This design was run with modified .lib files in place of the original ASAP7 PDK's. Gate delays, capacitances and power were changed (see the excerpt below), so these are not the results of the original ASAP7. The PDK's .lef, .gds and wire RC files are unchanged.

--- config.mk ---
export PLATFORM = asap7
export DESIGN_NAME = edc_delay_fifo
export DESIGN_NICKNAME = d
export VERILOG_FILES = /design/src/rtl/edc_pkg.sv /design/src/rtl/edc_regfile.sv /design/src/rtl/edc_delay_fifo.sv
export SDC_FILE = /design/constraint.sdc
export NUM_CORES = 1
export LEC_CHECK = 0
export ABC_AREA = 1
export ABC_CLOCK_PERIOD_IN_PS = 450
export BC_NLDM_LIB_FILES = /design/modified/asap7sc7p5t_AO_RVT_FF_nldm_211120.lib /design/modified/asap7sc7p5t_INVBUF_RVT_FF_nldm_220122.lib /design/modified/asap7sc7p5t_OA_RVT_FF_nldm_211120.lib /design/modified/asap7sc7p5t_SIMPLE_RVT_FF_nldm_211120.lib /design/modified/asap7sc7p5t_SEQ_RVT_FF_nldm_220123.lib
export BUFFER_PORTS_ARGS = -buffer_cell BUFx2_ASAP7_75t_R
export CORE_MARGIN = 2
export CORE_UTILIZATION = 60
export CORNER = BC
export CTS_BUF_LIST = BUFx16f_ASAP7_75t_R
export DETAILED_ROUTE_END_ITERATION = 8
export GPL_ROUTABILITY_DRIVEN = 0
export PLACE_DENSITY = 0.79
export SKIP_LAST_GASP = 1
export SYNTH_ARGS = -nofsm -noshare
export SYNTH_HDL_FRONTEND = slang
export SYNTH_SLANG_ARGS = --single-unit
--- constraint.sdc ---
# times in ps, capacitances in fF
create_clock -name clk -period 450 [get_ports clk]
set_input_delay 22.5 -clock clk [delete_from_list [all_inputs] [get_ports clk]]
set_output_delay 22.5 -clock clk [all_outputs]
set_load 1 [all_outputs]
--- src/rtl/edc_pkg.sv ---
// rtl/edc_pkg.sv - shared defaults and state encoding for the edc delay fifo
package edc_pkg;

    localparam int EDC_WIDTH  = 16;
    localparam int EDC_STAGES = 17;

    typedef enum logic [1:0] {
        FILL   = 2'd0,
        STEADY = 2'd1,
        DRAIN  = 2'd2
    } edc_state_t;

endpackage

--- src/rtl/edc_regfile.sv ---
// rtl/edc_regfile.sv - unreset register array, one sync write port, one async read port
module edc_regfile #(
    parameter int DW    = 16,
    parameter int DEPTH = 17,
    parameter int AW    = 5
) (
    input  logic          clk,
    input  logic          we,
    input  logic [AW-1:0] waddr,
    input  logic [DW-1:0] wdata,
    input  logic [AW-1:0] raddr,
    output logic [DW-1:0] rdata
);

    logic [DW-1:0] mem [DEPTH];

    always_ff @(posedge clk) begin
        if (we) begin
            mem[waddr] <= wdata;
        end
    end

    assign rdata = mem[raddr];

endmodule

--- src/rtl/edc_delay_fifo.sv ---
// rtl/edc_delay_fifo.sv - fixed-latency delay fifo with flush drain
// optional per-word even parity when EDC_DELAY_PARITY_EN is defined
module edc_delay_fifo
    import edc_pkg::*;
#(
    parameter int WIDTH  = EDC_WIDTH,
    parameter int STAGES = EDC_STAGES
) (
    input  logic                         clk,
    input  logic                         rst,
    input  logic [WIDTH-1:0]             d_in,
    input  logic                         in_valid,
    output logic                         in_ready,
    input  logic                         flush,
    output logic [WIDTH-1:0]             d_out,
    output logic                         out_valid,
    input  logic                         out_ready,
    output logic [$clog2(STAGES+1)-1:0]  count
`ifdef EDC_DELAY_PARITY_EN
    ,
    output logic                         par_err,
    output logic                         par_err_sticky
`endif
);

    localparam int CW = $clog2(STAGES + 1);
    localparam int PW = (STAGES > 1) ? $clog2(STAGES) : 1;
`ifdef EDC_DELAY_PARITY_EN
    localparam int DW = WIDTH + 1;
`else
    localparam int DW = WIDTH;
`endif

    edc_state_t    state;
    logic [PW-1:0] wr_ptr;
    logic [PW-1:0] rd_ptr;
    logic [CW-1:0] count_nxt;
    logic          push;
    logic          pop;
    logic [DW-1:0] wr_word;
    logic [DW-1:0] rd_word;

    function automatic logic [PW-1:0] ptr_inc(input logic [PW-1:0] p);
        return (p == PW'(STAGES - 1)) ? '0 : p + 1'b1;
    endfunction

    assign out_valid = (state == STEADY) || ((state == DRAIN) && (count != '0));
    assign in_ready  = (state != DRAIN) &&
                       ((count < CW'(STAGES)) || (out_valid && out_ready));
    assign push      = in_valid && in_ready;
    assign pop       = out_valid && out_ready;

    always_comb begin
        count_nxt = count;
        if (push && !pop) begin
            count_nxt = count + 1'b1;
        end else if (pop && !push) begin
            count_nxt = count - 1'b1;
        end
    end

`ifdef EDC_DELAY_PARITY_EN
    assign wr_word = {^d_in, d_in};
    assign d_out   = rd_word[WIDTH-1:0];
    assign par_err = out_valid && ((^rd_word[WIDTH-1:0]) != rd_word[WIDTH]);
`else
    assign wr_word = d_in;
    assign d_out   = rd_word;
`endif

    // Flush is evaluated against the post-push count so a word accepted in the
    // flush cycle is drained along with the rest.
    always_ff @(posedge clk) begin
        if (rst) begin
            wr_ptr <= '0;
            rd_ptr <= '0;
            count  <= '0;
            state  <= FILL;
`ifdef EDC_DELAY_PARITY_EN
            par_err_sticky <= 1'b0;
`endif
        end else begin
            if (push) begin
                wr_ptr <= ptr_inc(wr_ptr);
            end
            if (pop) begin
                rd_ptr <= ptr_inc(rd_ptr);
            end
            count <= count_nxt;
`ifdef EDC_DELAY_PARITY_EN
            if (pop && par_err) begin
                par_err_sticky <= 1'b1;
            end
`endif
            case (state)
                FILL: begin
                    if (flush && (count_nxt != '0)) begin
                        state <= DRAIN;
                    end else if (count_nxt == CW'(STAGES)) begin
                        state <= STEADY;
                    end
                end
                STEADY: begin
                    if (flush && (count_nxt != '0)) begin
                        state <= DRAIN;
                    end else if (count_nxt != CW'(STAGES)) begin
                        state <= FILL;
                    end
                end
                DRAIN: begin
                    if (pop && (count == CW'(1))) begin
                        state <= FILL;
                    end
                end
                default: state <= FILL;
            endcase
        end
    end

    edc_regfile #(
        .DW    (DW),
        .DEPTH (STAGES),
        .AW    (PW)
    ) u_rf (
        .clk   (clk),
        .we    (push),
        .waddr (wr_ptr),
        .wdata (wr_word),
        .raddr (rd_ptr),
        .rdata (rd_word)
    );

endmodule

--- asap7_excerpts/config.mk ---
# Some lines of asap7/config.mk
# The design's config.mk overrides what is set with ?=.
export DONT_USE_CELLS          = *x1p*_ASAP7* *xp*_ASAP7*
export DONT_USE_CELLS          += SDF* ICG*
export IO_PLACER_H             ?= M4
export IO_PLACER_V             ?= M5
export MIN_ROUTING_LAYER       ?= M2
export MIN_CLK_ROUTING_LAYER   ?= M4
export MAX_ROUTING_LAYER       ?= M7
--- asap7_excerpts/tech.lef ---
# Some lines of asap7/lef/asap7_tech_1x_201209.lef
LAYER M1
  TYPE ROUTING ;
  DIRECTION VERTICAL ;
  PITCH 0.036 ;
  WIDTH 0.018 ;
END M1
LAYER M2
  TYPE ROUTING ;
  DIRECTION HORIZONTAL ;
  WIDTH 0.018 ;
  PITCH 0.045 0.036 ;
END M2
LAYER M3
  TYPE ROUTING ;
  DIRECTION VERTICAL ;
  PITCH 0.036 ;
  WIDTH 0.018 ;
END M3
LAYER M4
  TYPE ROUTING ;
  DIRECTION HORIZONTAL ;
  PITCH 0.048 ;
  WIDTH 0.024 ;
END M4
LAYER M5
  TYPE ROUTING ;
  DIRECTION VERTICAL ;
  PITCH 0.048 ;
  WIDTH 0.024 ;
END M5
LAYER M6
  TYPE ROUTING ;
  DIRECTION HORIZONTAL ;
  PITCH 0.064 ;
  WIDTH 0.032 ;
END M6
LAYER M7
  TYPE ROUTING ;
  DIRECTION VERTICAL ;
  PITCH 0.064 ;
  WIDTH 0.032 ;
  TYPE ROUTING ;
  DIRECTION VERTICAL ;
END M7
# Some lines of asap7/lef/asap7sc7p5t_28_R_1x_220121a.lef
SITE asap7sc7p5t
  CLASS CORE ;
  SIZE 0.054 BY 0.270 ;
END asap7sc7p5t
--- asap7_excerpts/setRC.tcl ---
# Some lines of asap7/setRC.tcl
# kohm/um and fF/um, for estimates until the routed wires are extracted.
set_layer_rc -layer M2 -resistance 4.62311E-02 -capacitance 1.84542E-01
set_layer_rc -layer M3 -resistance 3.63251E-02 -capacitance 1.53955E-01
set_layer_rc -layer M4 -resistance 2.03083E-02 -capacitance 1.89434E-01
set_layer_rc -layer M5 -resistance 1.93005E-02 -capacitance 1.71593E-01
set_layer_rc -layer M6 -resistance 1.18619E-02 -capacitance 1.76146E-01
set_layer_rc -layer M7 -resistance 1.25311E-02 -capacitance 1.47030E-01
set_wire_rc -signal -resistance 3.23151E-02 -capacitance 1.73323E-01
set_wire_rc -clock -resistance 5.13971E-02 -capacitance 1.44549E-01
--- asap7_excerpts/modified/cells.lib ---
/* modified .lib: these are not the original PDK's values */
/* Excerpt of the modified library that the flow read. Cells: for some kinds of gate, the type with
   the most total area after synthesis (run 1). It also covers part of the worst setup path after
   layout (run 1). Some of that path's arcs have their delay table, with only the index points near
   the path's slews and loads. The other tables are samples, cut to their first index points. All
   files have the units and conditions of the first. Other cells, attributes and tables are omitted.
   */
/* /design/modified/asap7sc7p5t_AO_RVT_FF_nldm_211120.lib (modified) */
library (asap7sc7p5t_AO_RVT_FF_nldm_211120) {
  delay_model : table_lookup;
  capacitive_load_unit (1,ff);
  leakage_power_unit : "1pW";
  time_unit : "1ps";
  voltage_unit : "1V";
  nom_voltage : 0.77;
  lu_table_template (delay_template_7x7_x1) {
    variable_1 : input_net_transition;
    variable_2 : total_output_net_capacitance;
  }
  power_lut_template (power_template_7x7_x1) {
    variable_1 : input_transition_time;
    variable_2 : total_output_net_capacitance;
  }
  cell (AO21x1_ASAP7_75t_R) {
    area : 0.08748;
    leakage_power () {
      value : 127.123;
    }
    pin (Y) {
      direction : output;
      function : "(A1 * A2) + (B)";
      timing () {
        related_pin : "A1";
        timing_sense : positive_unate;
        timing_type : combinational;
        cell_fall (delay_template_7x7_x1) {
          index_1 ("5, 10, 20");
          index_2 ("0.72, 1.44, 2.88");
          values ( \
            "17.3937, 20.0581, 24.6734", \
            "19.2145, 21.8774, 26.4986", \
            "22.7236, 25.4083, 30.0382" \
          );
        }
      }
      internal_power () {
        related_pin : "B";
        when : "(!A1 * !A2)";
        rise_power (power_template_7x7_x1) {
          index_1 ("5, 10");
          index_2 ("0.72, 1.44, 2.88");
          values ( \
            "0.133282, 0.139553, 0.14499", \
            "0.126883, 0.132042, 0.13767" \
          );
        }
      }
    }
    pin (A1) {
      direction : input;
      capacitance : 0.489806;
      rise_capacitance : 0.489806;
      fall_capacitance : 0.483162;
    }
    pin (A2) {
      direction : input;
      capacitance : 0.500997;
      rise_capacitance : 0.500997;
      fall_capacitance : 0.500861;
    }
    pin (B) {
      direction : input;
      capacitance : 0.501226;
      rise_capacitance : 0.495186;
      fall_capacitance : 0.501226;
    }
  }
}
/* /design/modified/asap7sc7p5t_INVBUF_RVT_FF_nldm_220122.lib (modified) */
library (asap7sc7p5t_INVBUF_RVT_FF_nldm_211120) {
  lu_table_template (delay_template_7x7_x1) {
    variable_1 : input_net_transition;
    variable_2 : total_output_net_capacitance;
  }
  cell (BUFx2_ASAP7_75t_R) {
    area : 0.0729;
    leakage_power () {
      value : 101.765;
    }
    pin (Y) {
      direction : output;
      function : "A";
    }
    pin (A) {
      direction : input;
      capacitance : 0.438552;
      rise_capacitance : 0.438552;
      fall_capacitance : 0.438297;
    }
  }
  cell (BUFx3_ASAP7_75t_R) {
    area : 0.08748;
    pin (Y) {
      direction : output;
      function : "A";
      timing () {
        related_pin : "A";
        timing_sense : positive_unate;
        timing_type : combinational;
        cell_rise (delay_template_7x7_x1) {
          index_1 ("20, 40");
          index_2 ("1.44, 2.88, 5.76");
          values ( \
            "30.8597, 34.1153, 39.7691", \
            "37.8241, 41.2006, 46.918" \
          );
        }
      }
    }
    pin (A) {
      direction : input;
      capacitance : 0.52707;
      rise_capacitance : 0.526958;
      fall_capacitance : 0.52707;
    }
  }
  cell (INVx1_ASAP7_75t_R) {
    area : 0.04374;
    leakage_power () {
      value : 44.6842;
    }
    pin (Y) {
      direction : output;
      function : "!A";
    }
    pin (A) {
      direction : input;
      capacitance : 0.594833;
      rise_capacitance : 0.5948;
      fall_capacitance : 0.594833;
    }
  }
  cell (INVx8_ASAP7_75t_R) {
    area : 0.1458;
    pin (Y) {
      direction : output;
      function : "!A";
      timing () {
        related_pin : "A";
        timing_sense : negative_unate;
        timing_type : combinational;
        cell_fall (delay_template_7x7_x1) {
          index_1 ("20, 40, 80");
          index_2 ("5.76, 11.52, 23.04");
          values ( \
            "12.5474, 17.2544, 24.5566", \
            "15.4807, 21.9468, 31.6994", \
            "19.1199, 27.6138, 40.4887" \
          );
        }
      }
    }
    pin (A) {
      direction : input;
      capacitance : 4.45561;
      rise_capacitance : 4.45561;
      fall_capacitance : 4.45267;
    }
  }
}
/* /design/modified/asap7sc7p5t_OA_RVT_FF_nldm_211120.lib (modified) */
library (asap7sc7p5t_OA_RVT_FF_nldm_211120) {
  lu_table_template (delay_template_7x7_x1) {
    variable_1 : input_net_transition;
    variable_2 : total_output_net_capacitance;
  }
  power_lut_template (power_template_7x7_x1) {
    variable_1 : input_transition_time;
    variable_2 : total_output_net_capacitance;
  }
  cell (OA21x2_ASAP7_75t_R) {
    area : 0.10206;
    leakage_power () {
      value : 125.497;
    }
    pin (Y) {
      direction : output;
      function : "(A1 * B) + (A2 * B)";
      timing () {
        related_pin : "A1";
        timing_sense : positive_unate;
        timing_type : combinational;
        cell_rise (delay_template_7x7_x1) {
          index_1 ("5, 10, 20");
          index_2 ("1.44, 2.88");
          values ( \
            "17.2003, 19.9833", \
            "18.8075, 21.5912", \
            "21.8889, 24.6439" \
          );
        }
      }
      internal_power () {
        related_pin : "B";
        when : "(!A1 * A2)";
        rise_power (power_template_7x7_x1) {
          index_1 ("5, 10, 20");
          index_2 ("1.44, 2.88");
          values ( \
            "0.201201, 0.210512", \
            "0.195734, 0.204427", \
            "0.191327, 0.197547" \
          );
        }
      }
    }
    pin (A1) {
      direction : input;
      capacitance : 0.680193;
      rise_capacitance : 0.671132;
      fall_capacitance : 0.680193;
    }
    pin (A2) {
      direction : input;
      capacitance : 0.713339;
      rise_capacitance : 0.713339;
      fall_capacitance : 0.713263;
    }
    pin (B) {
      direction : input;
      capacitance : 0.699953;
      rise_capacitance : 0.699953;
      fall_capacitance : 0.692177;
    }
  }
}
/* /design/modified/asap7sc7p5t_SIMPLE_RVT_FF_nldm_211120.lib (modified) */
library (asap7sc7p5t_SIMPLE_RVT_FF_nldm_250407) {
  lu_table_template (delay_template_7x7) {
    variable_1 : input_net_transition;
    variable_2 : total_output_net_capacitance;
  }
  cell (AND2x2_ASAP7_75t_R) {
    area : 0.08748;
    pin (Y) {
      direction : output;
      function : "(A * B)";
      timing () {
        related_pin : "A";
        timing_sense : positive_unate;
        timing_type : combinational;
        cell_fall (delay_template_7x7) {
          index_1 ("5, 10");
          index_2 ("1.44, 2.88, 5.76");
          values ( \
            "19.2256, 22.1586, 27.1444", \
            "21.4367, 24.3699, 29.3617" \
          );
        }
      }
    }
    pin (A) {
      direction : input;
      capacitance : 0.63339;
      rise_capacitance : 0.63339;
      fall_capacitance : 0.620744;
    }
    pin (B) {
      direction : input;
      capacitance : 0.646252;
      rise_capacitance : 0.645276;
      fall_capacitance : 0.646252;
    }
  }
  cell (AND3x1_ASAP7_75t_R) {
    area : 0.08748;
    cell_leakage_power : 85.1166;
    leakage_power () {
      value : 85.1166;
    }
    pin (Y) {
      direction : output;
      function : "(A * B * C)";
    }
    pin (A) {
      direction : input;
      capacitance : 0.731721;
      rise_capacitance : 0.730713;
      fall_capacitance : 0.731721;
    }
    pin (B) {
      direction : input;
      capacitance : 0.685941;
      rise_capacitance : 0.685941;
      fall_capacitance : 0.673429;
    }
    pin (C) {
      direction : input;
      capacitance : 0.722867;
      rise_capacitance : 0.722867;
      fall_capacitance : 0.709495;
    }
  }
  cell (NAND2x1_ASAP7_75t_R) {
    area : 0.08748;
    cell_leakage_power : 143.125;
    leakage_power () {
      value : 143.125;
    }
    pin (Y) {
      direction : output;
      function : "(!A) + (!B)";
      timing () {
        related_pin : "A";
        timing_sense : negative_unate;
        timing_type : combinational;
        cell_rise (delay_template_7x7) {
          index_1 ("5, 10");
          index_2 ("0.72, 1.44, 2.88");
          values ( \
            "9.92632, 12.4892, 17.4711", \
            "12.0243, 14.6025, 19.6183" \
          );
        }
      }
    }
    pin (A) {
      direction : input;
      capacitance : 1.07898;
      rise_capacitance : 1.07898;
      fall_capacitance : 1.04531;
    }
    pin (B) {
      direction : input;
      capacitance : 1.08055;
      rise_capacitance : 1.07894;
      fall_capacitance : 1.08055;
    }
  }
  cell (NOR2x1_ASAP7_75t_R) {
    area : 0.08748;
    cell_leakage_power : 59.176;
    leakage_power () {
      value : 59.176;
    }
    pin (Y) {
      direction : output;
      function : "(!A * !B)";
      timing () {
        related_pin : "A";
        timing_sense : negative_unate;
        timing_type : combinational;
        cell_rise (delay_template_7x7) {
          index_1 ("5, 10");
          index_2 ("0.72, 1.44, 2.88");
          values ( \
            "10.9144, 13.9532, 19.8966", \
            "12.8749, 16.0107, 21.9838" \
          );
        }
      }
    }
    pin (A) {
      direction : input;
      capacitance : 0.99139;
      rise_capacitance : 0.958003;
      fall_capacitance : 0.99139;
    }
    pin (B) {
      direction : input;
      capacitance : 1.00481;
      rise_capacitance : 1.00481;
      fall_capacitance : 1.00303;
    }
  }
  cell (OR5x1_ASAP7_75t_R) {
    area : 0.11664;
    cell_leakage_power : 91.9627;
    leakage_power () {
      value : 91.9627;
    }
    pin (Y) {
      direction : output;
      function : "(A) + (B) + (C) + (D) + (E)";
      timing () {
        related_pin : "A";
        timing_sense : positive_unate;
        timing_type : combinational;
        cell_rise (delay_template_7x7) {
          index_1 ("5, 10, 20");
          index_2 ("0.72, 1.44, 2.88");
          values ( \
            "20.3145, 23.944, 30.5304", \
            "22.8886, 26.5176, 33.12", \
            "27.1468, 30.8147, 37.4434" \
          );
        }
      }
    }
    pin (A) {
      direction : input;
      capacitance : 0.538973;
      rise_capacitance : 0.538973;
      fall_capacitance : 0.537164;
    }
    pin (B) {
      direction : input;
      capacitance : 0.496354;
      rise_capacitance : 0.48553;
      fall_capacitance : 0.496354;
    }
    pin (C) {
      direction : input;
      capacitance : 0.49445;
      rise_capacitance : 0.483101;
      fall_capacitance : 0.49445;
    }
    pin (D) {
      direction : input;
      capacitance : 0.494836;
      rise_capacitance : 0.482605;
      fall_capacitance : 0.494836;
    }
    pin (E) {
      direction : input;
      capacitance : 0.533567;
      rise_capacitance : 0.520556;
      fall_capacitance : 0.533567;
    }
  }
  cell (XOR2x2_ASAP7_75t_R) {
    area : 0.16038;
    cell_leakage_power : 279.164;
    leakage_power () {
      value : 279.164;
    }
    pin (Y) {
      direction : output;
      function : "(A * !B) + (!A * B)";
      timing () {
        related_pin : "A";
        timing_sense : non_unate;
        timing_type : combinational;
        cell_rise (delay_template_7x7) {
          index_1 ("5, 10");
          index_2 ("1.44, 2.88");
          values ( \
            "31.451, 34.9709", \
            "33.4488, 36.9744" \
          );
        }
      }
    }
    pin (A) {
      direction : input;
      capacitance : 0.736911;
      rise_capacitance : 0.679852;
      fall_capacitance : 0.736911;
    }
    pin (B) {
      direction : input;
      capacitance : 0.800488;
      rise_capacitance : 0.800488;
      fall_capacitance : 0.795648;
    }
  }
}
/* /design/modified/asap7sc7p5t_SEQ_RVT_FF_nldm_220123.lib (modified) */
library (asap7sc7p5t_SEQ_RVT_FF_nldm_220123) {
  lu_table_template (delay_template_7x7) {
    variable_1 : input_net_transition;
    variable_2 : total_output_net_capacitance;
  }
  power_lut_template (passive_power_template_7x1) {
    variable_1 : input_transition_time;
  }
  cell (DFFHQNx1_ASAP7_75t_R) {
    area : 0.2916;
    leakage_power () {
      value : 171.796;
    }
    pin (QN) {
      direction : output;
      function : "IQN";
    }
    pin (CLK) {
      direction : input;
      capacitance : 0.443708;
      rise_capacitance : 0.439832;
      fall_capacitance : 0.443708;
      internal_power () {
        when : "(!D * !QN)";
        fall_power (passive_power_template_7x1) {
          index_1 ("5, 10");
          values ( \
            "0.846728, 0.839893" \
          );
        }
      }
    }
    pin (D) {
      direction : input;
      capacitance : 0.528147;
      rise_capacitance : 0.528147;
      fall_capacitance : 0.526368;
    }
    ff (IQN,IQNN) {
      clocked_on : "CLK";
      next_state : "!D";
    }
  }
  cell (DFFHQNx3_ASAP7_75t_R) {
    area : 0.32076;
    pin (QN) {
      direction : output;
      function : "IQN";
      timing () {
        related_pin : "CLK";
        timing_sense : non_unate;
        timing_type : rising_edge;
        cell_rise (delay_template_7x7) {
          index_1 ("20, 40");
          index_2 ("2.88, 5.76");
          values ( \
            "70.9328, 77.8906", \
            "76.1338, 83.0942" \
          );
        }
      }
    }
    pin (CLK) {
      direction : input;
      capacitance : 0.443848;
      rise_capacitance : 0.44031;
      fall_capacitance : 0.443848;
    }
    pin (D) {
      direction : input;
      capacitance : 0.528395;
      rise_capacitance : 0.528395;
      fall_capacitance : 0.526589;
    }
    ff (IQN,IQNN) {
      clocked_on : "CLK";
      next_state : "!D";
    }
  }
}
(results with the modified .lib)
[After elaboration in Yosys (flattened, before gate mapping)]
Memories as Yosys holds them, arrays and structs flattened. A register that Yosys moved wholly into a read port is not among the register bits.
Cells that the tools add are included.
Storage, ports and cells
  flip-flop bits (word level): 17
  bits in latches: 0
  RAM bits: 272
  ROM bits: 0
  bits of input ports: 21
  output and inout bits: 23
  logic and storage cells: 51
  memories kept: 1
Operators by class
  add/subtract/negate cells: 4
  $mul: 0
  divide/modulo/power cells: 0
  $lt $le $gt $ge: 1
  equality and inequality tests: 11
  shifts and indexed selects: 0
  mux-type cells: 14
  bitwise operators: 0
  reduce and logical (&&, ||, !) cells: 16
Memory list
  u_rf.mem: words 17, width 16, read ports 1, clocked after memory_dff 1, wr ports 1, line edc_regfile.sv:15  | logic [DW-1:0] mem [DEPTH];
Operator list (count)
  $mux 5: 6
  $add 5x1->5 const B: 3
  $eq 5x5->1 const B: 3
  $mux 2: 5
  $reduce_bool 5->1: 2
  $logic_and 1x1->1: 8
  $pmux 2 s3: 1
  $eq 5x1->1 const B: 1
  $lt 5x5->1 const B: 1
  $ne 5x5->1 const B: 1
  $sub 5x1->5 const B: 1
  $ne 3x1->1 const B: 1
  $ne 3x3->1 const B: 1
  $reduce_and 3->1: 1
  $eq 2x1->1 const B: 1
  $eq 2x2->1 const B: 1
  $logic_not 1->1: 2
  $logic_not 2->1: 1
  $logic_or 1x1->1: 2
  $mux 1: 2
  $ne 2x1->1 const B: 1
  $ne 2x2->1 const B: 1

[Logic depth before layout (Yosys ltp)]
Gate-level depths: netlist (run 1).
  depth after elaboration: 15
  gate-level depth with buffers: 16
  gate-level depth less buffers: 14

[Cells and area by module]
Synthesis (run 1) repeated with hierarchy kept, for this count alone.
Second synthesis, totals
  cells, all modules: 1764
  area, all modules: 221.645 µm²
By module, submodules not included
  edc_regfile: instances 1, cells each 1594, area an instance 201.816 µm², seq. area each 79.315 µm²
  edc_delay_fifo: instances 1, cells each 170, area an instance 19.829 µm², seq. area each 4.957 µm²

[Least setup slack after synthesis (run 1)]
OpenSTA, ideal clock, no wires.
  kind: register to register
  start point: reg count[0]
  end point: mem u_rf.mem[12][10]
  library setup time: 20.9 ps
  data arrival time: 405.5 ps
  data required time: 429.1 ps
  path slack: 23.6 ps
  cell stages (with the launch flop): 14
  path buffers: 4
  clock period less this slack: 426.4 ps
  cell sequence: DFFHQNx1 > BUFx6f > NAND2x2 > NOR2x2 > AOI21x1 > OAI21x1 > AOI21x1 > NAND2x2 > BUFx3 > OR5x1 > BUFx3 > BUFx3 > NAND2x1 > OA21x2
On the way
  longest elaborated chain between the ends: 9
  elaborated cells between the ends (all ways): 10
  classes of those cells: order compare (1); mux (2); reduce/logical (7)
RTL lines
  start: declaration: line edc_delay_fifo.sv:18  | output logic [$clog2(STAGES+1)-1:0] count
  start signal: assignment: line edc_delay_fifo.sv:89  | count <= count_nxt;
  branches (longest 4 deep; another with $lt 5x5->1)
  $logic_or 1x1->1 (*): line edc_delay_fifo.sv:49  | ((count < CW'(STAGES)) || (out_valid && out_ready));
  $logic_and 1x1->1 (*): line edc_delay_fifo.sv:48  | assign in_ready = (state != DRAIN) &&
  named net in_ready: line edc_delay_fifo.sv:13  | output logic in_ready,
  $logic_and 1x1->1 (*): line edc_delay_fifo.sv:50  | assign push = in_valid && in_ready;
  $mux 1 (*): line edc_regfile.sv:18  | if (we) begin
  $mux 1 (not written as such) (*): line edc_regfile.sv:19  | mem[waddr] <= wdata;
  end: declaration: line edc_regfile.sv:15
Mark *: on every way through the listed nets, which the timed path passes.

[Cells and area after synthesis (run 1), for the excerpt's cell types]
Cells by type
  DFFHQNx1: count 294, area 85.730 µm²
  OA21x2: count 361, area 36.844 µm²
  AO21x1: count 208, area 18.196 µm²
  NAND2x1: count 201, area 17.583 µm²
  NOR2x1: count 116, area 10.148 µm²
  BUFx2: count 90, area 6.561 µm²
  INVx1: count 118, area 5.161 µm²
  BUFx3: count 40, area 3.499 µm²
  AND3x1: count 26, area 2.274 µm²
  OR5x1: count 16, area 1.866 µm²
  AND2x2: count 20, area 1.750 µm²
  XOR2x2: count 3, area 0.481 µm²
  other types (18): count 134, area 16.694 µm²
  total: count 1627, area 206.788 µm²

[Worst setup path after layout (run 1), arc by arc]
With extracted wires. A load is pins plus wire; the timer also models wire resistance, so a delay can differ from the table's value at that load.
Launch
  kind: register to output
  launch clock arrival: 107.2 ps
Arc by arc
  DFFHQNx3: timing arc CLK->QN, edge in and out rise->rise, wire delay to the input 0.0 ps, input slew 21.4 ps, load 2.93 fF, arc delay 71.3 ps
  BUFx12f: timing arc A->Y, edge in and out rise->rise, wire delay to the input 0.2 ps, input slew 27.8 ps, load 18.64 fF, arc delay 38.6 ps
  INVx8: timing arc A->Y, edge in and out rise->fall, wire delay to the input 7.2 ps, input slew 38.0 ps, load 9.64 fF, arc delay 19.1 ps
  BUFx12f: timing arc A->Y, edge in and out fall->fall, wire delay to the input 0.5 ps, input slew 26.3 ps, load 7.84 fF, arc delay 36.0 ps
  AO21x1: timing arc A2->Y, edge in and out fall->fall, wire delay to the input 2.6 ps, input slew 18.4 ps, load 0.58 fF, arc delay 20.3 ps
  AO21x1: timing arc B->Y, edge in and out fall->fall, wire delay to the input 0.0 ps, input slew 10.1 ps, load 0.81 fF, arc delay 20.0 ps
  AND2x2: timing arc A->Y, edge in and out fall->fall, wire delay to the input 0.1 ps, input slew 9.9 ps, load 1.45 fF, arc delay 21.4 ps
  AO21x1: timing arc A1->Y, edge in and out fall->fall, wire delay to the input 0.2 ps, input slew 9.5 ps, load 0.84 fF, arc delay 19.5 ps
  AO21x1: timing arc B->Y, edge in and out fall->fall, wire delay to the input 0.1 ps, input slew 12.9 ps, load 1.44 fF, arc delay 22.9 ps
  AOI22x1: timing arc A1->Y, edge in and out fall->rise, wire delay to the input 0.2 ps, input slew 16.4 ps, load 1.93 fF, arc delay 18.9 ps
  BUFx3: timing arc A->Y, edge in and out rise->rise, wire delay to the input 0.5 ps, input slew 30.9 ps, load 1.35 fF, arc delay 34.4 ps
At the end point
  data arrival time: 441.3 ps
  data required time: 427.5 ps
  path slack: -13.8 ps

(results with the modified .lib)
==> results of run 1 <==
-- how the worst min path moves through the flow --
stage | start | end | cells past startpoint
after floorplan | rst | count[0] | 1
after global placement | rst | count[4] | 2
after detailed placement | rst | count[4] | 2
after CTS | d_in[4] | u_rf.mem[16][4] | 4
after global routing | d_in[4] | u_rf.mem[16][4] | 4
final | d_in[4] | u_rf.mem[16][4] | 4
-- layout by cell type (no fill, tap or decap), drive strengths merged --
| cell type | instances |
|---|---|
| AND2 | 20 |
| NOR2 | 117 |
| AO22 | 6 |
| OAI21 | 66 |
| XOR2 | 3 |
| CKINVDC | 1 |
| AOI211 | 4 |
| OR5 | 16 |
| AND5 | 1 |
| NAND2 | 203 |
| AO21 | 208 |
| AOI22 | 1 |
| DFFHQN | 294 |
| AND3 | 27 |
| BUF | 177 |
| OA21 | 361 |
| OA211 | 4 |
| OR4 | 1 |
| AOI21 | 14 |
| INV | 135 |
| NAND3 | 7 |
-- metrics by stage --
step	TNS, ps	utilization	instance area [sq um]	power, W
after floorplan	0	-	207	0.00287
after global routing	-322	0.655	222	0.00404
after global placement	0	0.608	206	0.00305
after detailed placement	-7.76	0.608	206	0.00306
final	-141	0.655	222	0.00395
after CTS	-141	0.654	222	0.00394
-- flip-flops by register name, summed over array words and instances (netlist names), named ones only --
name,cells
state,2
rd_ptr,5
wr_ptr,5
u_rf.mem,272
count,5
-- repair_timing --
item / CTS / global route
endpoints found under the hold margin: 231 / 0
pin swaps: 6 / 5
cloned: 16 / 0
setup endpoints to repair: 17 / 35
setup buffers: 8 / 0
gates resized for setup: 54 / 7
hold buffers: 49 / 0
-- layout make-up --
class                   count  area, sq um
clock buffers              19         6.09
clock inverters            14         1.08
fillers                  1708          117
inverters                 119         5.45
multi-input cells        1059          103
flip-flops and latches    294         85.8
well taps                 136         3.97
repair buffers            158         16.5
repair inverters            3        0.335
-- power breakdown --
group	leakage, nW	switching (W)	internal (W)
Sequential	48.7	0.000117	0.00149
Combinational	132	0.000702	0.000850
Clock	8.02	0.000323	0.000466
Total	189	0.00114	0.00281
-- worst reg2reg max path: cells and delay by family, from the launching register on --
family	cells	stage delay, ps
buffers and inverters	1	53
and+or+nand+nor	5	210
AOI/OAI and AO/OA	4	98
DFF	1	73
-- layer usage --
metal / track usage / vias to the layer above
M2: 0.263 / 8007
M4: 0.0197 / 80
M7: 0 / -
M1: - / 5436
M6: 0 / 0
M5: 0.0158 / 0
M3: 0.220 / 991
-- kinds of logic after synthesis --
family	synth area share
xor+xnor	0.00233
buf+inv	0.0900
compound gates	0.321
simple gates	0.172
flops	0.415
==> summary.md, run 1 <==
| Metric | Value |
|---|---|
| Wirelength per Cell | 2.58 um |
| Clock root buffer | BUFx16f |
| I/O pin total | 44 |
| Reg2reg path depth | 10 |
| WS Path Type | flop to output port |
| Non-filler instance count after layout | roughly 1800 |
| Top cell types by occurrence after synthesis | 361 x OA21x2, 294 x DFFHQNx1, 208 x AO21x1 |
| Register bit total from synthesis | 294 |
| Result of the run | finished with violations |
| Total setup violations reported at the end of the flow | 16 |
| Fraction of the yosys area taken by sequential cells | 0.415 |
| Via count | between 10000 and 15000 |
| Fraction of synthesis flops using an asynchronous set or reset pin | 0 |
| Maximum operating frequency | around 2200 MHz |
| Global-route wire length before repair | 7050 um |
| # diodes | 0 |
| MaxCap Viol Count | 0 |
| Violations in the final reports | negative setup slack |
| Buf+Inv Stages, Crit Path | 4 |
| Synth-to-Final Area Change | 7.38% |
| Routed wire length | 4650 um |
| Overflow after GRT | 0 |
| Height of the die | around 23 um |
| Count of endpoints failing hold in the final timing report | 0 |
| DRT iter0 DRCs | 217 |
| Path type of the worst min-delay path | input pin to flop |
| Top Family by Delay on Critical Path | buffers and inverters |
| Leading cell types by total area after synthesis | DFFHQNx1 41%, OA21x2 18%, AO21x1 8.8%, NAND2x1 8.5%, NOR2x1 4.9% |
| R2R Setup Slk | between 3 and 4 ps |
| Timing endpoint of the critical path | d_out[6] |
| Cells along the critical path | BUFx12f, INVx8, BUFx12f, AO21x1, AO21x1, AND2x2, AO21x1, AO21x1, AOI22x1, BUFx3 |
| Cell area after synthesis | just over 200 sq um |
| Number of distinct standard cells referenced by the synthesized netlist | 30 |
| Slew at the pin with the worst max-slew slack | 189 ps |
| Proportion of netlist area held by the largest area contributor | 0.415 |
| Required time at the endpoint of the critical path | 428 ps |
| Syn avg cell area | 0.127 sq um |
| Dominant cell type by area after synthesis | DFFHQNx1 |
| Fin crit period | between 400 and 500 ps |
| Syn Inst Count | 1627 |
| Inserted Clock Buffers | 19 |
| Highest cell delay on the worst timing path | about 71 ps |
| Unrepaired setup endpoints after global routing | yes |
| Effective utilization at floorplan | 0.610 |
| Number of placement rows | 68 |
| Routed M2 length | 1710 um |
| Period utilisation layout | 1.03 |
| H-tree lvl count | 1 |
| Post-detailed-route DRC marker count | 0 |
| Cell type with the highest occurrence count on the critical path | AO21x1 |
| Worst reg2reg path startpoint | count[1] |
| CTS max path bufs | 3 |
| Total number of cells along the worst setup path | 10 |
| M4 WL post-DR | 594 um |
| Top layer used by detailed routing | M5 |
| Worst hold slack after final layout | approximately 5.8 ps |
| Quantity of I/O buffers inserted on ports | 43 |
| Detail Route M3 WL | 2250 um |
| Sort of element at the start of the critical path | flop |
| Worst rel slew slack | 0.408 |
| Final HPWL DP | 2610 um |
| Avg Vias per Cell | a little over 8 |
| Layout cell share with drive strength beyond 1 | 0.364 |
| Yosys Warn Count | 1 |
| Largest driver fanout on the critical path | 7 |
| Antenna viol nets, final | 0 |
| Clock slew at reported path FFs | 21 ps |
| Arrival time at the worst endpoint | 441 ps |
| TritonCTS clock tree | built |
| Die area | 509 sq um |
| Die boundary width | 22.6 um |
| Skew-Pair Late Insertion Delay | 107 ps |
| Dominant cell by count in the synthesized netlist | OA21x2 |
| Most common flop cell mapped by yosys | DFFHQNx1 |
| Worst r2r dst | u_rf.mem[6][8] |
| Number of placed instances with taps included | 1696 |
| Global-route total usage across every layer | 0.107 |
| Pin count of the biggest net entering global routing | between 60 and 70 |
| Worst setup EP type | output port |
| Final Net Count | between 1500 and 2000 |
| Worst Slack Setup Final | -13.8 ps |
| Worst path slowest cell | DFFHQNx3 |
| First-pass DRT Iterations | 4 |
| Worst-case vdd ir drop | 0.00505 V |
| Core ar. | ~340 sq um |
| Count of pins over their slew limit | 0 |
| Final setup skew | 6.79 ps |
| Post-synth net total | about 1600 |
| CTS sink count | 294 |
| Number of global-route vias before repair | 12700 |
| Power density over the cells | about 18000 mW/mm^2 |
| Standby leakage power | 189 nW |
| Pre-CTS setup slack | -7.76 ps |
No activity file was read; power rests on OpenSTA's default activity.
==> run 2: changes to the inputs <==
- ABC_CLOCK_PERIOD_IN_PS: 450 -> 580
- CORE_ASPECT_RATIO: unset -> 1.2
- clock period: 450 -> 580 ps (I/O delays scaled with it)
(results with the modified .lib)
==> summary.md, run 2 (synthesized netlist as in run 1, its figures left out) <==
| Metric | Value |
|---|---|
| Total setup violations reported at the end of the flow | 0 (was 16) |
| Arrival time at the worst endpoint | 535 ps (was 441 ps) |
| Post-CTS Repair Setup Buffers | 0 (was 8) |
| Final HPWL DP | 2430 um (was 2610 um) |
| Antenna viol nets, final | 0 (unchanged) |
| Reg2reg path depth | 9 (was 10) |
| Commonest cells after routing, fill and taps aside | 361 x OA21x2, 292 x DFFHQNx1, 208 x AO21x1 (was 361 x OA21x2, 290 x DFFHQNx1, 208 x AO21x1) |
| Worst setup EP type | output port (unchanged) |
| CTS sink count | 294 (unchanged) |
| Maximum operating frequency | 1770 MHz |
| Worst reg2reg path startpoint | count[0] (was count[1]) |
| Worst r2r dst | u_rf.mem[1][2] (was u_rf.mem[6][8]) |
| Final Net Count | 1611 (was 1675) |
| Worst hold start | d_in[9] (was d_in[4]) |
| Aggregate negative setup slack | 0 ps (was -141 ps) |
| Skew-Pair Late Insertion Delay | 109 ps (was 107 ps) |
| Fin crit period | 564 ps |
| Final setup skew | 9.64 ps (was 6.79 ps) |
| Overflow after GRT | 0 (unchanged) |
| Synth-to-Final Area Change | 2.96% (was 7.38%) |
| First-pass DRT Iterations | 4 (unchanged) |
| Global-route wire length before repair | 6380 um (was 7050 um) |
| End of the worst hold path | u_rf.mem[10][9] (was u_rf.mem[16][4]) |
| Quantity of I/O buffers inserted on ports | 43 (unchanged) |
| Max FFs per register | 272 (unchanged) |
| H-tree lvl count | 1 (unchanged) |
| Top reg by flops | u_rf.mem (unchanged) |
| Unrepaired setup endpoints after global routing | no (was yes) |
| Sort of element at the start of the critical path | flop (unchanged) |
| DRT iter0 DRCs | 274 (was 217) |
| Count of endpoints failing hold in the final timing report | 0 (unchanged) |
| Slew at the pin with the worst max-slew slack | 282 ps (was 189 ps) |
| Number of cells on the worst hold path | 3 (was 4) |
| Core ar. | 337 sq um (was 339 sq um) |
| Worst rel slew slack | 0.119 (was 0.408) |
| Worst path slowest cell | DFFHQNx3 (unchanged) |
| Count of pins over their slew limit | 0 (unchanged) |
| R2R Setup Slk | 87 ps (was 3 ps) |
| Largest driver fanout on the critical path | 51 (was 7) |
| I/O pin total | 44 (unchanged) |
| Overall power | 0.00295 W (was 0.00395 W) |
| Clock root buffer | BUFx16f (unchanged) |
| Height of the die | 24.3 um (was 22.6 um) |
| Post-detailed-route DRC marker count | 0 (unchanged) |
| Result of the run | completed (was finished with violations) |
| Number of placement rows | 74 (was 68) |
| Power density over the cells | 13900 mW/mm^2 (was 17800 mW/mm^2) |
| Inserted Clock Buffers | 18 (was 19) |
| Routed wire length | 4100 um (was 4650 um) |
| Via count | 13700 (was 14500) |
| # diodes | 0 (unchanged) |
| Wirelength per Cell | 2.34 um (was 2.58 um) |
| Cell type with the highest occurrence count on the critical path | OAI21x1 (was AO21x1) |
| Layout cell share with drive strength beyond 1 | 0.336 (was 0.364) |
| Worst-case vdd ir drop | 0.00468 V (was 0.00505 V) |
| Die boundary width | 20.9 um (was 22.6 um) |
| Required time at the endpoint of the critical path | 551 ps (was 428 ps) |
| Die area | 510 sq um (was 509 sq um) |
| Path type of the worst min-delay path | input pin to flop (unchanged) |
| Highest cell delay on the worst timing path | 85 ps (was 71 ps) |
| Effective utilization at floorplan | 0.614 (was 0.610) |
| WS Path Type | flop to output port (unchanged) |
| Standby leakage power | 172 nW (was 189 nW) |
| TritonCTS clock tree | built (unchanged) |
| Period utilisation layout | 0.972 |
| Global-route total usage across every layer | 0.0950 (was 0.107) |
| Avg Vias per Cell | 7.80 (was 8.05) |
| Buf+Inv Stages, Crit Path | 3 (was 4) |
| Pin count of the biggest net entering global routing | 69 (was 61) |
| Number of global-route vias before repair | 12300 (was 12700) |
| Cells along the critical path | INVx3, BUFx6f, OA21x2, OA21x2, OAI21x1, AND3x1, OAI21x1, OAI21x1, BUFx2 (was BUFx12f, INVx8, BUFx12f, AO21x1, AO21x1, AND2x2, AO21x1, AO21x1, AOI22x1, BUFx3) |
| CTS max path bufs | 3 (unchanged) |
| Most frequent standard cell in the layout excluding fill and tap cells | OA21x2 (unchanged) |
| Clock slew at reported path FFs | 22 ps (was 21 ps) |
| MaxCap Viol Count | 0 (unchanged) |
| Final cell utilization of the core | 0.632 (was 0.655) |
| Top Family by Delay on Critical Path | buffers and inverters (unchanged) |
run 2: cell types whose count changed in the layout (fill, tap and decap cells not counted), moves of 3 or more:
| cell | change |
|---|---|
| BUFx12f | -11 |
| BUFx4f | -7 |
| BUFx3 | -24 |
| BUFx6f | -11 |
| OR5x1 | -3 |
| OR5x2 | +3 |
| BUFx10 | -3 |
run 2: layout make-up:
type,instances,area (sq um)
Clock buffer,19,6.09
Tap cell,148,4.32
Fill cell,1711,124
Multi-Input combinational cell,1059,103
Sequential cell,294,85.8
Timing Repair Buffer,98,7.87
Inverter,119,5.32
Clock inverter,13,0.860
run 2: worst min-delay path, cell delays in order:
cell and delay [ps]:
BUFx2 20, BUFx2 51, OA21x2 27
run 2: worst max-delay path by stage:
stage,cells after the start,to,slack (ps),start
floorplan,13,u_rf.mem[12][10],154,count[0]
global placement,9,u_rf.mem[9][9],111,count[0]
detailed placement,9,u_rf.mem[6][1],103,count[0]
CTS,9,d_out[14],24,flop
global route,9,d_out[11],8,flop
finish,9,d_out[11],16,flop
run 2: report_power, final:
part           internal [W]  switching (W)  leakage [nW]
sequential          0.00116      0.0000928          48.6
clock              0.000361       0.000244          7.99
combinational      0.000601       0.000497           115
total               0.00212       0.000834           172
run 2: what timing repair did:
item	in CTS	in global routing
endpoints found under the hold margin	229	0
hold buffers	41	0
gates resized for setup	0	0
run 2: metrics by stage:
step	instances	hold slack, ps	setup slack, ps	cell area, sq um
CTS	1750	0.659	23.9	213
global route	1750	1.91	7.73	213
global placement	1677	58.2	111	203
floorplan	1627	25.1	154	207
finish	1750	2.95	16.4	213
detailed placement	1677	58.3	103	203
run 2: routing by layer:
metal | vias to the layer above | GRT usage | share of wire | wire length (um)
M1 | 5309 | - | - | -
M2 | 7576 | 0.228 | 0.39 | 1600
M3 | 711 | 0.204 | 0.50 | 2070
M4 | 61 | 0.0119 | 0.089 | 366
M5 | 0 | 0.0127 | 0.018 | 73
M6 | 0 | 0 | 0 | 0
M7 | - | 0 | 0 | 0
